**src/rtl/ifetch_pkg.sv**
```systemverilog
// ifetch_pkg: shared encodings for the instruction fetch stage.
//   - bus widths and the bubble instruction
//   - pipeline hold level at which IF must stop delivering
//   - fetch FSM state encoding (2 bits)
package ifetch_pkg;

  localparam int InstAddrW     = 32;
  localparam int InstW         = 32;
  localparam int HoldW         = 3;
  localparam int InstByteWidth = 4;

  // addi x0,x0,0
  localparam logic [InstW-1:0] InstNop = 32'h0000_0013;

  // Hold levels at or above this value freeze the IF/ID boundary.
  localparam logic [HoldW-1:0] HoldIf = 3'b010;

  localparam logic JumpEnable = 1'b1;

  typedef enum logic [1:0] {
    IfStateIdle = 2'd0,
    IfStateReq  = 2'd1,
    IfStateWait = 2'd2,
    IfStateFull = 2'd3
  } if_state_e;

  function automatic logic hold_blocks_if(input logic [HoldW-1:0] hold);
    return hold >= HoldIf;
  endfunction

endpackage

```
**src/rtl/ifetch_skid.sv**
```systemverilog
// ifetch_skid: one-entry instruction/address buffer with a full flag.
// Catches a bus response that arrives while decode is holding IF.
// Ports:
//   clk, rst       clock, async active-high reset
//   i_clr          drop the entry (jump flush); wins over push/pop
//   i_push         capture i_inst/i_addr
//   i_pop          release the entry
//   o_full         entry is occupied
//   o_inst/o_addr  buffered instruction and its address
module ifetch_skid #(
  parameter int ADDR_W = 32,
  parameter int INST_W = 32
) (
  input  logic              clk,
  input  logic              rst,
  input  logic              i_clr,
  input  logic              i_push,
  input  logic              i_pop,
  input  logic [INST_W-1:0] i_inst,
  input  logic [ADDR_W-1:0] i_addr,
  output logic              o_full,
  output logic [INST_W-1:0] o_inst,
  output logic [ADDR_W-1:0] o_addr
);

  logic              r_full;
  logic [INST_W-1:0] r_inst;
  logic [ADDR_W-1:0] r_addr;

  always_ff @(posedge clk or posedge rst) begin
    if (rst) begin
      r_full <= 1'b0;
      r_inst <= '0;
      r_addr <= '0;
    end else if (i_clr) begin
      r_full <= 1'b0;
    end else if (i_push) begin
      r_full <= 1'b1;
      r_inst <= i_inst;
      r_addr <= i_addr;
    end else if (i_pop) begin
      r_full <= 1'b0;
    end
  end

  assign o_full = r_full;
  assign o_inst = r_inst;
  assign o_addr = r_addr;

endmodule

```
**src/rtl/ifetch.sv**
```systemverilog
// ifetch: instruction fetch stage with single-outstanding bus reads.
// Seeds its fetch address from pc_in after reset, steps by 4 per accepted
// instruction, redirects on jumps and feeds the IF/ID boundary.
// Ports:
//   clk, rst                         clock, async active-high reset
//   pc_in                            start PC, sampled when leaving idle
//   jump_flag_in, jump_addr_in       redirect/flush request and target
//   hold_flag_in                     pipeline hold level
//   ibus_req_o, ibus_addr_o          read request and its address
//   ibus_gnt_i                       request accepted this cycle
//   ibus_rvalid_i, ibus_rdata_i      read response
//   inst_o, inst_addr_o, inst_valid_o  registered IF/ID outputs
//   fetch_stall_o                    high whenever no instruction is delivered
module ifetch
  import ifetch_pkg::*;
#(
  parameter int                ADDR_W   = InstAddrW,
  parameter int                INST_W   = InstW,
  parameter logic [INST_W-1:0] NOP_INST = INST_W'(InstNop)
) (
  input  logic              clk,
  input  logic              rst,
  input  logic [ADDR_W-1:0] pc_in,
  input  logic              jump_flag_in,
  input  logic [ADDR_W-1:0] jump_addr_in,
  input  logic [HoldW-1:0]  hold_flag_in,
  output logic              ibus_req_o,
  output logic [ADDR_W-1:0] ibus_addr_o,
  input  logic              ibus_gnt_i,
  input  logic              ibus_rvalid_i,
  input  logic [INST_W-1:0] ibus_rdata_i,
  output logic [INST_W-1:0] inst_o,
  output logic [ADDR_W-1:0] inst_addr_o,
  output logic              inst_valid_o,
  output logic              fetch_stall_o
);

  if_state_e         r_state, w_state_nxt;
  logic [ADDR_W-1:0] r_req_addr, w_req_addr_nxt;
  logic [ADDR_W-1:0] r_bus_addr;
  logic              r_discard, w_discard_nxt;
  logic [INST_W-1:0] r_inst;
  logic [ADDR_W-1:0] r_inst_addr;
  logic              r_inst_valid;

  logic              w_jump;
  logic              w_hold_ok;
  logic              w_resp;
  logic              w_take;
  logic              w_bus_deliver;
  logic              w_skid_push;
  logic              w_skid_pop;
  logic              w_skid_full;
  logic [INST_W-1:0] w_skid_inst;
  logic [ADDR_W-1:0] w_skid_addr;
  logic [ADDR_W-1:0] w_req_addr_inc;
  logic              w_new_req;

  assign w_jump         = (jump_flag_in == JumpEnable);
  assign w_hold_ok      = !hold_blocks_if(hold_flag_in);
  assign w_resp         = (r_state == IfStateWait) && ibus_rvalid_i;
  // A response that is neither flagged for discard nor killed by a jump.
  assign w_take         = w_resp && !r_discard && !w_jump;
  assign w_bus_deliver  = w_take && w_hold_ok;
  assign w_skid_push    = w_take && !w_hold_ok;
  assign w_skid_pop     = (r_state == IfStateFull) && w_hold_ok && !w_jump;
  assign w_req_addr_inc = r_req_addr + ADDR_W'(InstByteWidth);

  ifetch_skid #(
    .ADDR_W (ADDR_W),
    .INST_W (INST_W)
  ) u_skid (
    .clk    (clk),
    .rst    (rst),
    .i_clr  (w_jump),
    .i_push (w_skid_push),
    .i_pop  (w_skid_pop),
    .i_inst (ibus_rdata_i),
    .i_addr (r_req_addr),
    .o_full (w_skid_full),
    .o_inst (w_skid_inst),
    .o_addr (w_skid_addr)
  );

  // Next-state / fetch-address / discard logic.
  always_comb begin
    w_state_nxt    = r_state;
    w_req_addr_nxt = r_req_addr;
    w_discard_nxt  = r_discard;
    if (w_jump) begin
      w_req_addr_nxt = jump_addr_in;
      unique case (r_state)
        IfStateIdle: w_state_nxt = IfStateReq;
        IfStateReq: begin
          // Granted or not, the request on the bus belongs to the old
          // stream; its response must be thrown away.
          w_discard_nxt = 1'b1;
          w_state_nxt   = ibus_gnt_i ? IfStateWait : IfStateReq;
        end
        IfStateWait: begin
          if (ibus_rvalid_i) begin
            w_discard_nxt = 1'b0;
            w_state_nxt   = IfStateReq;
          end else begin
            w_discard_nxt = 1'b1;
            w_state_nxt   = IfStateWait;
          end
        end
        IfStateFull: w_state_nxt = IfStateReq;
        default:     w_state_nxt = IfStateIdle;
      endcase
    end else begin
      unique case (r_state)
        IfStateIdle: begin
          w_req_addr_nxt = pc_in;
          w_state_nxt    = IfStateReq;
        end
        IfStateReq: begin
          if (ibus_gnt_i) w_state_nxt = IfStateWait;
        end
        IfStateWait: begin
          if (ibus_rvalid_i) begin
            if (r_discard) begin
              w_discard_nxt = 1'b0;
              w_state_nxt   = IfStateReq;
            end else begin
              w_req_addr_nxt = w_req_addr_inc;
              w_state_nxt    = w_hold_ok ? IfStateReq : IfStateFull;
            end
          end
        end
        IfStateFull: begin
          if (w_hold_ok) w_state_nxt = IfStateReq;
        end
        default: w_state_nxt = IfStateIdle;
      endcase
    end
  end

  // The bus address is captured only when a fresh request starts, so a jump
  // that lands while a request waits for gnt leaves that address stable.
  assign w_new_req = (w_state_nxt == IfStateReq) && (r_state != IfStateReq);

  always_ff @(posedge clk or posedge rst) begin
    if (rst) begin
      r_state    <= IfStateIdle;
      r_req_addr <= '0;
      r_bus_addr <= '0;
      r_discard  <= 1'b0;
    end else begin
      r_state    <= w_state_nxt;
      r_req_addr <= w_req_addr_nxt;
      r_discard  <= w_discard_nxt;
      if (w_new_req) r_bus_addr <= w_req_addr_nxt;
    end
  end

  // IF/ID output register: jump flush, then delivery, then bubble unless held.
  always_ff @(posedge clk or posedge rst) begin
    if (rst) begin
      r_inst       <= NOP_INST;
      r_inst_addr  <= '0;
      r_inst_valid <= 1'b0;
    end else if (w_jump) begin
      r_inst       <= NOP_INST;
      r_inst_valid <= 1'b0;
    end else if (w_bus_deliver) begin
      r_inst       <= ibus_rdata_i;
      r_inst_addr  <= r_req_addr;
      r_inst_valid <= 1'b1;
    end else if (w_skid_pop && w_skid_full) begin
      r_inst       <= w_skid_inst;
      r_inst_addr  <= w_skid_addr;
      r_inst_valid <= 1'b1;
    end else if (w_hold_ok) begin
      r_inst       <= NOP_INST;
      r_inst_valid <= 1'b0;
    end
  end

  assign ibus_req_o    = (r_state == IfStateReq);
  assign ibus_addr_o   = r_bus_addr;
  assign inst_o        = r_inst;
  assign inst_addr_o   = r_inst_addr;
  assign inst_valid_o  = r_inst_valid;
  assign fetch_stall_o = !(w_bus_deliver || w_skid_pop);

endmodule
```
**config.mk**
```make
export PLATFORM = ihp-sg13g2
export DESIGN_NAME = ifetch
export DESIGN_NICKNAME = d
export VERILOG_FILES = /design/src/rtl/ifetch_pkg.sv /design/src/rtl/ifetch_skid.sv /design/src/rtl/ifetch.sv
export SDC_FILE = /design/constraint.sdc
export NUM_CORES = 1
export LEC_CHECK = 0
export BUFFER_PORTS_ARGS = -buffer_cell sg13g2_buf_2
export CAP_MARGIN = 20
export CORE_MARGIN = 25
export CORE_UTILIZATION = 43
export CTS_BUF_LIST = sg13g2_buf_16
export DETAILED_ROUTE_END_ITERATION = 12
export GPL_TIMING_DRIVEN = 0
export PLACE_DENSITY = 0.68
export SLEW_MARGIN = 20
export SYNTH_ARGS = -nofsm -noshare
export SYNTH_HDL_FRONTEND = slang
export SYNTH_SLANG_ARGS = --single-unit
```
**constraint.sdc**
```tcl
create_clock -name clk -period 4.3 [get_ports clk]
set_clock_uncertainty 0.2 [all_clocks]
set_input_delay 0.645 -clock clk [delete_from_list [all_inputs] [get_ports clk]]
set_output_delay 0.645 -clock clk [all_outputs]
set_load 0.005 [all_outputs]
```
==> results of run 1 <==
## per-layer routing
layer | up-vias | track usage, % | routed length [microns]
Metal2 | 3948 | 22.3 | 22500
Metal5 | - | 0 | 23
Metal3 | 215 | 16.3 | 22000
Metal4 | 3 | 0.132 | 1390
Metal1 | 4114 | - | -
## logic make-up (layout without fill, tap and decap cells)
kind of cell	after synthesis	after routing	share of synthesized area, %
buf+inv	157	508	7.50
mux	85	85	8.98
xor+xnor	4	4	0.338
simple gates	243	243	12.4
compound gates	254	254	14.6
flops	197	197	56.2
## registers in the layout, summed over array words and instances (netlist names)
signal and count:
inst_addr_o 32, r_discard 1, u_skid.o_full 1, inst_o 32, ibus_addr_o 32, r_req_addr 32
u_skid.o_inst 32, r_state 2, inst_valid_o 1, u_skid.o_addr 32
## cells in the final DEF, fill, tap and decap left out, types with 3 or more instances in the layout
| cell type | count |
|---|---|
| buf_2 | 223 |
| dfrbpq_1 | 197 |
| buf_1 | 146 |
| o21ai_1 | 120 |
| nand2_1 | 94 |
| mux2_1 | 85 |
| inv_1 | 68 |
| a21oi_1 | 60 |
| buf_16 | 50 |
| a22oi_1 | 50 |
| nor2_1 | 29 |
| and2_1 | 28 |
| nand3_1 | 19 |
| a221oi_1 | 17 |
| nand2b_1 | 13 |
| nor3_1 | 12 |
| buf_4 | 10 |
| nor4_1 | 10 |
| buf_8 | 7 |
| a21o_1 | 7 |
| nor2b_1 | 7 |
| and4_1 | 6 |
| or2_1 | 5 |
| nand4_1 | 5 |
| and3_1 | 5 |
| inv_2 | 4 |
| or3_1 | 4 |
| nor4_2 | 3 |
| xnor2_1 | 3 |
## final cells by class
cell class	instances	area [sq um]	area share, %
plain buffers	90	918	4.18
clock inverters	5	27.2	0.124
flip-flops and latches	197	9650	44.0
clock buffers	49	2220	10.1
multi-input cells	586	6240	28.4
inverters	67	372	1.69
repair buffers	297	2520	11.5
## final timing paths
check                           startpoint           endpoint  slack (ns)
max                             r_state[0]      fetch_stall_o        1.19
min                        ibus_addr_o[25]    ibus_addr_o[25]        0.09
max reg2reg                     r_state[0]     inst_addr_o[3]        1.85
min reg2reg                ibus_addr_o[25]    ibus_addr_o[25]        0.09
max in group asynchronous              rst     inst_addr_o[5]        2.18
min in group asynchronous              rst  u_skid.o_addr[16]        0.85
## worst max-delay path, delay by kind of cell (launching register included)
kind / cells / cell delay, ns
buffers and inverters: 9 / 1.30
AND/OR/NAND/NOR: 3 / 0.51
flip-flops: 1 / 0.16
## metrics by stage
stage	setup slack (ns)	instances
final	1.19	1291
after global routing	1.02	1291
after CTS	1.19	1291
after detailed placement	1.43	1237
after global placement	0.719	1141
after floorplan	1.55	940
## power by group
| part | switching (mW) | internal, mW |
|---|---|---|
| combinational | 0.731 | 0.661 |
| clock | 0.664 | 1.65 |
| sequential | 0.191 | 3.27 |
| total | 1.58 | 5.58 |
==> qor.yml, run 1 <==
timing:
  slew_violations: 0
  max_slew_margin_pct: 81.2
  whs_ns: 0.0892
  rsz0062_at_grt: "false"
  tightest_slew_ns: 0.472
  fin_crit_sh_pct: 72.3
  period_minus_slack_ns: 3.11
  setup_tns_ns: 0
  finalHoldViolations: 0
  finalSetupViolCount: 0
  fanout_violations: 1
  max_freq_ghz: 0.321
global_route:
  grt_antenna_before_repair: 0
  grt_pass1_vias: 8709
  grt_overflow_total: 0
  grt_pass1_wl_microns: 66400
  grt_max_degree: 17
  grt_use_total_pct: 9.55
flow_run:
  cap_violations: 0
placed_design:
  gp_congestion: 0.567
  port-buffer-count: 201
  placedInstanceArea_sq_um: 19700
  dp_hpwl_microns: 36400
die:
  dieArea_sq_um: 62400
  tapCellCount: 0
  start_util_pct: 43.9
  die_w_microns: 250
  fp-row-count: 52
  core_sq_um: 39200
  die_h_microns: 250
  ios: 203
worst_setup_path:
  path_max_fanout: 8
  cpMaxStageDelayCell: "nand2_1"
  crit_top_cell: "buf_2"
  crit_path_max_incr_delay_ns: 0.23
  crit_chain: "buf_4 > buf_1 > inv_2 > buf_1 > nand2_1 > nor4_1 > buf_2 > buf_2 > buf_1 > buf_2 > nor2_1 > buf_2"
  crit_arrival_ns: 2.27
  crit_path_start_kind: "flip-flop"
  reg2reg_depth: 12
  cp-end-kind: "output pin"
  required_ns: 3.45
  critPathKind: "flip-flop to output pin"
drt:
  first_pass_iters: 5
  viasPerCell: 6.41
  drc_errors: 0
  drtIter0Drc: 538
  vias: 8280
  postRouteAntennaNets: 0
  routed_wl_microns: 45900
  wl_per_cell_microns: 35.6
synthesis:
  syn-num-nets: 1044
  netlist_area_sq_um: 17200
  synth_flop_cell: "dfrbpq_1"
  netlist_instances: 940
  yosysSeqAreaShare_pct: 56.2
  yosys_warnings: 1
  synth.cells.most_frequent: "dfrbpq_1, o21ai_1, nand2_1"
  synth_top_cell_area_share_pct: 56.2
  avgSynthCellArea_sq_um: 18.3
  ys_types: 32
  ys_ff_latch: 197
  yosysMostFrequentCell: "dfrbpq_1"
  synth_area_leader_cell: "dfrbpq_1"
  ys_top_cells_by_area: "dfrbpq_1, mux2_1, o21ai_1"
clocking:
  clk_pin_slew_worst_paths_ns: 0.02
  numCtsBuffers: 49
  cts-root-buf: "buf_16"
  hold_buffers: 0
  cts.sinks: 197
  cts_tree: "built"
  cts.path.max_buffers: 3
  cts_resized: 0
  cts_setup_buffers: 0
  clock_latency_ns: 0.29
  h-tree-depth: 5
worst_hold_path:
  min_path_cells: 2
  hold_path.class: "flip-flop to flip-flop"
power:
  fin_total_pwr_mw: 7.17
  p_per_area_nw_per_um2: 327
  irDropWorstVdd_mv: 3.17
  p_leak_nw: 1240
cells_and_area:
  area_delta_synth_final_pct: 27.8
  fin_util_pct: 56.1
  nNetsFinal: 1392
  num_antenna_cells: 0
  layout-drive-gt1-share_pct: 23.0
  fillers: 2092
  finalInstanceArea_sq_um: 21900
run_status:
  status: "finished, violations left"
  violations: "fanout limit"
Note: power is estimated with default switching activity, not from simulation.
==> inputs of run 2 (changes only) <==
--- a/config.mk
+++ b/config.mk
@@ -12,7 +12,7 @@
 export CTS_BUF_LIST = sg13g2_buf_16
 export DETAILED_ROUTE_END_ITERATION = 12
 export GPL_TIMING_DRIVEN = 0
-export PLACE_DENSITY = 0.68
+export PLACE_DENSITY = 0.66
 export SLEW_MARGIN = 20
 export SYNTH_ARGS = -nofsm -noshare
 export SYNTH_HDL_FRONTEND = slang
==> constraint.sdc (replaced) <==
create_clock -name clk -period 3.1 [get_ports clk]
set_clock_uncertainty 0.2 [all_clocks]
set_input_delay 0.465 -clock clk [delete_from_list [all_inputs] [get_ports clk]]
set_output_delay 0.465 -clock clk [all_outputs]
set_load 0.005 [all_outputs]
==> qor.yml, run 2 (synthesized netlist as in run 1, its figures left out) <==
clocking:
  cts.sinks: 197  # unchanged
  cts.path.max_buffers: 3  # unchanged
  cts_tree: "built"  # unchanged
  cts_setup_buffers: 0  # unchanged
  numCtsBuffers: 49  # unchanged
  clock_latency_ns: 0.30  # was 0.29 ns
  cts_resized: 0  # unchanged
  h-tree-depth: 5  # unchanged
  clk_pin_slew_worst_paths_ns: 0.02  # about the same
  cts-root-buf: "buf_16"  # unchanged
  hold_buffers: 0  # unchanged
cells_and_area:
  fillers: 2067  # was 2092
  area_delta_synth_final_pct: 27.9  # was 27.8%
  nNetsFinal: 1394  # was 1392
  final_common_cell: "buf_2"  # unchanged
  ff_latch_area_sq_um: 9650  # unchanged
  num_antenna_cells: 0  # unchanged
  layout-drive-gt1-share_pct: 23.0  # about the same
  fin_util_pct: 56.1  # about the same
  multi_input_area_sq_um: 6240  # unchanged
  final_cell_mix: "buf_2, dfrbpq_1, buf_1, o21ai_1, nand2_1"  # unchanged
drt:
  vias: 8370  # was 8280
  wirelength_metal2_microns: 22300  # was 22500 microns
  metal4_length_microns: 1610  # was 1390 microns
  dr_wl_metal3_microns: 22000  # about the same
  routed_wl_microns: 46000  # was 45900 microns
  first_pass_iters: 5  # unchanged
  drc_errors: 0  # unchanged
  postRouteAntennaNets: 0  # unchanged
  wl_per_cell_microns: 35.6  # about the same
  viasPerCell: 6.47  # was 6.41
  drtIter0Drc: 384  # was 538
timing:
  fin_crit_sh_pct: 92.3
  finalHoldViolations: 0  # unchanged
  tightest_slew_ns: 0.473  # was 0.472 ns
  finalSetupViolCount: 0  # unchanged
  max_freq_ghz: 0.350
  fanout_violations: 1  # unchanged
  slew_violations: 0  # unchanged
  whs_ns: 0.0918  # was 0.0892 ns
  rsz0062_at_grt: "false"  # unchanged
  max_slew_margin_pct: 81.1  # was 81.2%
  period_minus_slack_ns: 2.86
global_route:
  grt_max_degree: 17  # unchanged
  grt_overflow_total: 0  # unchanged
  grt_antenna_before_repair: 0  # unchanged
  grt_pass1_wl_microns: 67300  # was 66400 microns
  grt_pass1_vias: 8845  # was 8709
  grt.busiest_layer: "Metal2"  # unchanged
  grt_use_metal3_pct: 16.4  # was 16.3%
  use_metal4_pct: 0.286  # was 0.132%
  grt_use_total_pct: 9.66  # was 9.55%
  grtUsagemetal2_pct: 22.6  # was 22.3%
die:
  dieArea_sq_um: 62400  # unchanged
  start_util_pct: 43.9  # unchanged
  ios: 203  # unchanged
  tapCellCount: 0  # unchanged
  core_sq_um: 39200  # unchanged
  die_w_microns: 250  # unchanged
  fp-row-count: 52  # unchanged
  die_h_microns: 250  # unchanged
worst_setup_path:
  critPathKind: "flip-flop to output pin"  # unchanged
  crit_top_cell: "buf_2"  # unchanged
  reg2reg_depth: 13  # was 12
  required_ns: 2.43  # was 3.45 ns
  reg2reg_to: "u_skid.o_inst[26]"  # was inst_addr_o[3]
  crit_arrival_ns: 2.20  # was 2.27 ns
  r2r-start: "r_state[0]"  # unchanged
  crit_path_start_kind: "flip-flop"  # unchanged
  path_max_fanout: 8  # unchanged
  cpMaxStageDelayCell: "nor4_1"  # was nand2_1
  cp-end-kind: "output pin"  # unchanged
  ff2ff_setup_slack_ns: 0.65  # was 1.85 ns
  crit_chain: "buf_4 > buf_1 > inv_2 > buf_1 > nand2_1 > nor4_1 > buf_2 > buf_2 > buf_2 > buf_2 > nor2_1 > buf_2"  # was buf_4 > buf_1 > inv_2 > buf_1 > nand2_1 > nor4_1 > buf_2 > buf_2 > buf_1 > buf_2 > nor2_1 > buf_2
  crit_path_max_incr_delay_ns: 0.24  # was 0.23 ns
worst_hold_path:
  min-delay-start: "ibus_addr_o[16]"  # was ibus_addr_o[25]
  min_path_cells: 2  # unchanged
  hold_path.class: "flip-flop to flip-flop"  # unchanged
  whs_endpoint: "ibus_addr_o[16]"  # was ibus_addr_o[25]
power:
  fin_total_pwr_mw: 9.96  # was 7.17 mW
  p_leak_nw: 1250  # was 1240 nW
  irDropWorstVdd_mv: 8.41  # was 3.17 mV
  p_per_area_nw_per_um2: 454  # was 327 nW/um^2
run_status:
  status: "finished, violations left"  # unchanged
  violations: "fanout limit"  # unchanged
placed_design:
  gp_congestion: 0.571  # was 0.567
  port-buffer-count: 201  # unchanged
  dp_hpwl_microns: 36300  # was 36400 microns
flow_run:
  cap_violations: 0  # unchanged
[run 2: power breakdown]
group,internal [mW],switching (mW)
Combinational,0.917,1.02
Sequential,4.53,0.261
Clock,2.29,0.936
[run 2: critical path: cells and delay by family, from the launching register on]
kind          cells  cell delay (ns)
buf+inv           9             1.19
flops             1             0.16
simple gates      3             0.53
[run 2: metal layers]
layer	up-vias	part of all wire, %
Metal2	4004	49
Metal4	2	3.5
Metal1	4127	-
Metal5	-	0.065
Metal3	237	48
[run 2: how the worst max path moves through the flow]
stage	from	end	slack, ns	depth (start not counted)
2_1_floorplan	rst	ibus_addr_o[0]	0.53	1
3_3_place_gp	rst	inst_o[6]	-0.29	2
3_5_place_dp	r_state[0]	fetch_stall_o	0.43	12
4_1_cts	r_state[0]	fetch_stall_o	0.11	12
5_1_grt	r_state[0]	fetch_stall_o	0.02	12
6_report	r_state[0]	fetch_stall_o	0.24	12
[run 2: metrics by stage]
step | cell area, sq um | worst slack [ns] | setup TNS (ns) | instances
after floorplan | 17200 | 0.531 | 0 | 940
after global placement | 19000 | -0.295 | -44.09 | 1141
after detailed placement | 19700 | 0.433 | 0 | 1239
after CTS | 22000 | 0.112 | 0 | 1293
after global routing | 22000 | 0.0196 | 0 | 1293
final | 22000 | 0.240 | 0 | 1293
[run 2: cell type report]
class                           count  area share (%)
Clock buffer                       49            10.1
Sequential cell                   197            43.9
Inverter                           67            1.69
Clock inverter                      5           0.124
Multi-Input combinational cell    586            28.4
Buffer                             90            4.18
Timing Repair Buffer              299            11.5
==> inputs of run 3 (changes only) <==
--- a/config.mk
+++ b/config.mk
@@ -5,6 +5,7 @@
 export SDC_FILE = /design/constraint.sdc
 export NUM_CORES = 1
 export LEC_CHECK = 0
+export ABC_AREA = 1
 export BUFFER_PORTS_ARGS = -buffer_cell sg13g2_buf_2
 export CAP_MARGIN = 20
 export CORE_MARGIN = 25
@@ -13,6 +14,7 @@
 export DETAILED_ROUTE_END_ITERATION = 12
 export GPL_TIMING_DRIVEN = 0
 export PLACE_DENSITY = 0.66
+export SETUP_SLACK_MARGIN = 0.3
 export SLEW_MARGIN = 20
 export SYNTH_ARGS = -nofsm -noshare
 export SYNTH_HDL_FRONTEND = slang
==> qor.yml, run 3 <==
die:
  start_util_pct: 44.2  # was 43.9%
  die_w_microns: 244  # was 250 microns
  tapCellCount: 0  # unchanged
  dieArea_sq_um: 59500  # was 62400 sq um
  ios: 203  # unchanged
  die_h_microns: 244  # was 250 microns
  fp-row-count: 50  # was 52
  core_sq_um: 36600  # was 39200 sq um
drt:
  wl_per_cell_microns: 34.7  # was 35.6 microns
  routed_wl_microns: 42800  # was 46000 microns
  metal4_length_microns: 1670  # was 1610 microns
  drtIter0Drc: 555  # was 384
  vias: 7845  # was 8370
  wirelength_metal2_microns: 21100  # was 22300 microns
  viasPerCell: 6.36  # was 6.47
  dr_wl_metal3_microns: 20000  # was 22000 microns
  first_pass_iters: 5  # unchanged
  drc_errors: 0  # unchanged
  postRouteAntennaNets: 0  # unchanged
synthesis:
  synth_top_cell_area_share_pct: 59.7  # was 56.2%
  ys_types: 29  # was 32
  netlist_instances: 892  # was 940
  ys_top_cells_by_area: "dfrbpq_1, nand2_1, mux2_1"  # was dfrbpq_1, mux2_1, o21ai_1
  yosysMostFrequentCell: "dfrbpq_1"  # unchanged
  synth.area.mux_share_pct: 6.52  # was 8.98%
  synth.cells.most_frequent: "dfrbpq_1, nand2_1, inv_1"  # was dfrbpq_1, o21ai_1, nand2_1
  synth_area_leader_cell: "dfrbpq_1"  # unchanged
  yosys.area_share.simple_pct: 14.4  # was 12.4%
  synth_flop_cell: "dfrbpq_1"  # unchanged
  synth_comb_area_leader: "simple AND/OR/NAND/NOR gates"  # was compound AO/OA/AOI/OAI gates
  synth-xor-area-share_pct: 0.269  # was 0.338%
  synth_compound_area_share_pct: 13.1  # was 14.6%
  syn-num-nets: 996  # was 1044
  ys_ff_latch: 197  # unchanged
  yosys_warnings: 1  # unchanged
  avgSynthCellArea_sq_um: 18.1  # was 18.3 sq um
  yosysSeqAreaShare_pct: 59.7  # was 56.2%
  netlist_area_sq_um: 16200  # was 17200 sq um
worst_setup_path:
  reg2reg_depth: 14  # was 13
  critPathKind: "input port to flip-flop"  # was flip-flop to output pin
  required_ns: 3.07  # was 2.43 ns
  cpMaxStageDelayCell: "nor2b_1"  # was nor4_1
  crit_chain: "buf_2 > buf_2 > buf_1 > nor3_1 > nand2_1 > nor2b_1 > buf_1 > buf_1 > buf_1 > buf_1 > nand3_1 > nand2_1"  # was buf_4 > buf_1 > inv_2 > buf_1 > nand2_1 > nor4_1 > buf_2 > buf_2 > buf_2 > buf_2 > nor2_1 > buf_2
  cp-end-kind: "flip-flop"  # was output pin
  crit_arrival_ns: 2.44  # was 2.20 ns
  cp_top_family: "buffers and inverters"  # unchanged
  cp_num_cells: 12  # unchanged
  path_max_fanout: 8  # unchanged
  crit_top_cell: "buf_1"  # was buf_2
  crit_path_max_incr_delay_ns: 0.27  # was 0.24 ns
  ff2ff_setup_slack_ns: 0.69  # was 0.65 ns
  r2r-start: "r_state[0]"  # unchanged
  worst-path-buf-inv: 7  # was 9
  reg2reg_to: "ibus_addr_o[6]"  # was u_skid.o_inst[26]
  crit_path_start_kind: "input port"  # was flip-flop
clocking:
  cts_resized: 0  # unchanged
  clock_latency_ns: 0.29  # was 0.30 ns
  h-tree-depth: 5  # unchanged
  cts_setup_buffers: 0  # unchanged
  cts-root-buf: "buf_16"  # unchanged
  cts.sinks: 197  # unchanged
  cts.path.max_buffers: 3  # unchanged
  clk_pin_slew_worst_paths_ns: 0.02  # about the same
  numCtsBuffers: 49  # unchanged
  cts_tree: "built"  # unchanged
  hold_buffers: 0  # unchanged
run_status:
  status: "finished, violations left"  # unchanged
  violations: "fanout limit"  # unchanged
timing:
  max_freq_ghz: 0.404  # was 0.350 GHz
  slew_violations: 0  # unchanged
  max_slew_margin_pct: 88.0  # was 81.1%
  period_minus_slack_ns: 2.47  # was 2.86 ns
  finalSetupViolCount: 0  # unchanged
  setup_ws_ns: 0.627  # was 0.240 ns
  fin_crit_sh_pct: 79.8  # was 92.3%
  whs_ns: 0.0875  # was 0.0918 ns
  finalHoldViolations: 0  # unchanged
  tightest_slew_ns: 0.302  # was 0.473 ns
  fanout_violations: 1  # unchanged
  rsz0062_at_grt: "false"  # unchanged
cells_and_area:
  fin_util_pct: 57.1  # was 56.1%
  finalInstanceArea_sq_um: 20900  # was 22000 sq um
  layout-drive-gt1-share_pct: 23.1  # was 23.0%
  fillers: 1898  # was 2067
  nNetsFinal: 1335  # was 1394
  final_cell_mix: "buf_2, dfrbpq_1, nand2_1, buf_1, inv_1"  # was buf_2, dfrbpq_1, buf_1, o21ai_1, nand2_1
  final_common_cell: "buf_2"  # unchanged
  area_delta_synth_final_pct: 29.1  # was 27.9%
  stdcell_count: 1234  # was 1293
  num_antenna_cells: 0  # unchanged
placed_design:
  port-buffer-count: 201  # unchanged
  gp_congestion: 0.544  # was 0.571
  placedInstanceArea_sq_um: 18600  # was 19700 sq um
  dp_hpwl_microns: 34600  # was 36300 microns
  dp_cells: 1180  # was 1239
  pre_cts_ws_ns: 0.248  # was 0.433 ns
global_route:
  grt_pass1_vias: 8267  # was 8845
  grt_max_degree: 17  # unchanged
  grt_overflow_total: 0  # unchanged
  grt_pass1_wl_microns: 61600  # was 67300 microns
  grt_antenna_before_repair: 0  # unchanged
  grt_use_total_pct: 9.38  # was 9.66%
power:
  switching_share_pct: 20.9  # was 22.2%
  irDropWorstVdd_mv: 6.27  # was 8.41 mV
  clkPwrFrac_pct: 34.4  # was 32.4%
  p_per_area_nw_per_um2: 447  # was 454 nW/um^2
  p_switching_mw: 1.95  # was 2.22 mW
  intPower_mw: 7.37  # was 7.74 mW
  seqPwrFrac_pct: 49.8  # was 48.1%
  p_comb_share_pct: 15.9  # was 19.4%
  p_leak_nw: 1140  # was 1250 nW
flow_run:
  cap_violations: 0  # unchanged
worst_hold_path:
  whs_endpoint: "u_skid.o_addr[5]"  # was ibus_addr_o[16]
  hold_path.class: "flip-flop to flip-flop"  # unchanged
  min_path_cells: 2  # unchanged
  min-delay-start: "u_skid.o_addr[5]"  # was ibus_addr_o[16]
==> run 3: changes by cell type in the layout (fill, tap and decap cells not counted), sizes merged, moves of 7 or more <==
cell,previous run,this run
buf,438,393
o21ai,120,74
inv,72,91
a221oi,17,26
a22oi,50,82
nor4,13,1
nand2,94,176
mux2,85,58
a21oi,60,18
nor3,12,5
nand3,19,56
and2,28,7
==> run 3: metal layers <==
| metal | up-vias | global-route usage [%] | part of all wire (%) |
|---|---|---|---|
| Metal3 | 217 | 15.5 | 47 |
| Metal2 | 3703 | 22.5 | 49 |
| Metal4 | 4 | 0.227 | 3.9 |
| Metal1 | 3921 | - | - |
| Metal5 | - | 0 | 0.016 |
==> run 3: layout make-up <==
cell class	instances	area (sq um)	area share, %
clock inverter	5	27.2	0.130
inverter	86	477	2.29
multi-input combinational	553	5550	26.6
timing repair buffer	288	2450	11.8
clock buffer	49	2220	10.6
sequential	197	9650	46.2
buffer	56	503	2.41
==> run 3: per-stage QoR <==
step / TNS, ns / power, mW
2_1_floorplan: 0 / 5.47
3_3_place_gp: -46.49 / 6.05
3_5_place_dp: 0 / 6.13
4_1_cts: 0 / 9.36
5_1_grt: 0 / 9.65
6_report: 0 / 9.32
==> run 3: logic make-up (layout without fill, tap and decap cells) <==
group	after synthesis	after routing
and+or+nand+nor	291	291
AOI/OAI and AO/OA	201	201
DFF	197	197
buffers and inverters	142	484
muxes	58	58
xor gates and xnor gates	3	3
==> run 3: worst min-delay path, delay by kind of cell, from the launching register on <==
kind	cells	cell delay, ns
AO/OA/AOI/OAI	1	0.04
AND/OR/NAND/NOR	1	0.04
flip-flops	1	0.17
==> run 3: power groups by stage <==
stage | combinational, mW | sequential [mW] | clock [mW]
after global placement | 1.38 | 4.67 | 0
after floorplan | 0.862 | 4.61 | 0
final | 1.48 | 4.64 | 3.21
after CTS | 1.49 | 4.64 | 3.23
after global routing | 1.63 | 4.70 | 3.32
after detailed placement | 1.46 | 4.67 | 0
==> run 3: worst max path at each step <==
stage               slack, ns         endpoint    startpoint
detailed placement       0.25  inst_addr_o[27]  jump_flag_in
global route             0.38  inst_addr_o[28]  jump_flag_in
CTS                      0.57  inst_addr_o[25]  jump_flag_in
finish                   0.63  inst_addr_o[24]  jump_flag_in
global placement        -0.29   ibus_addr_o[3]           rst
floorplan                0.53   ibus_addr_o[0]           rst
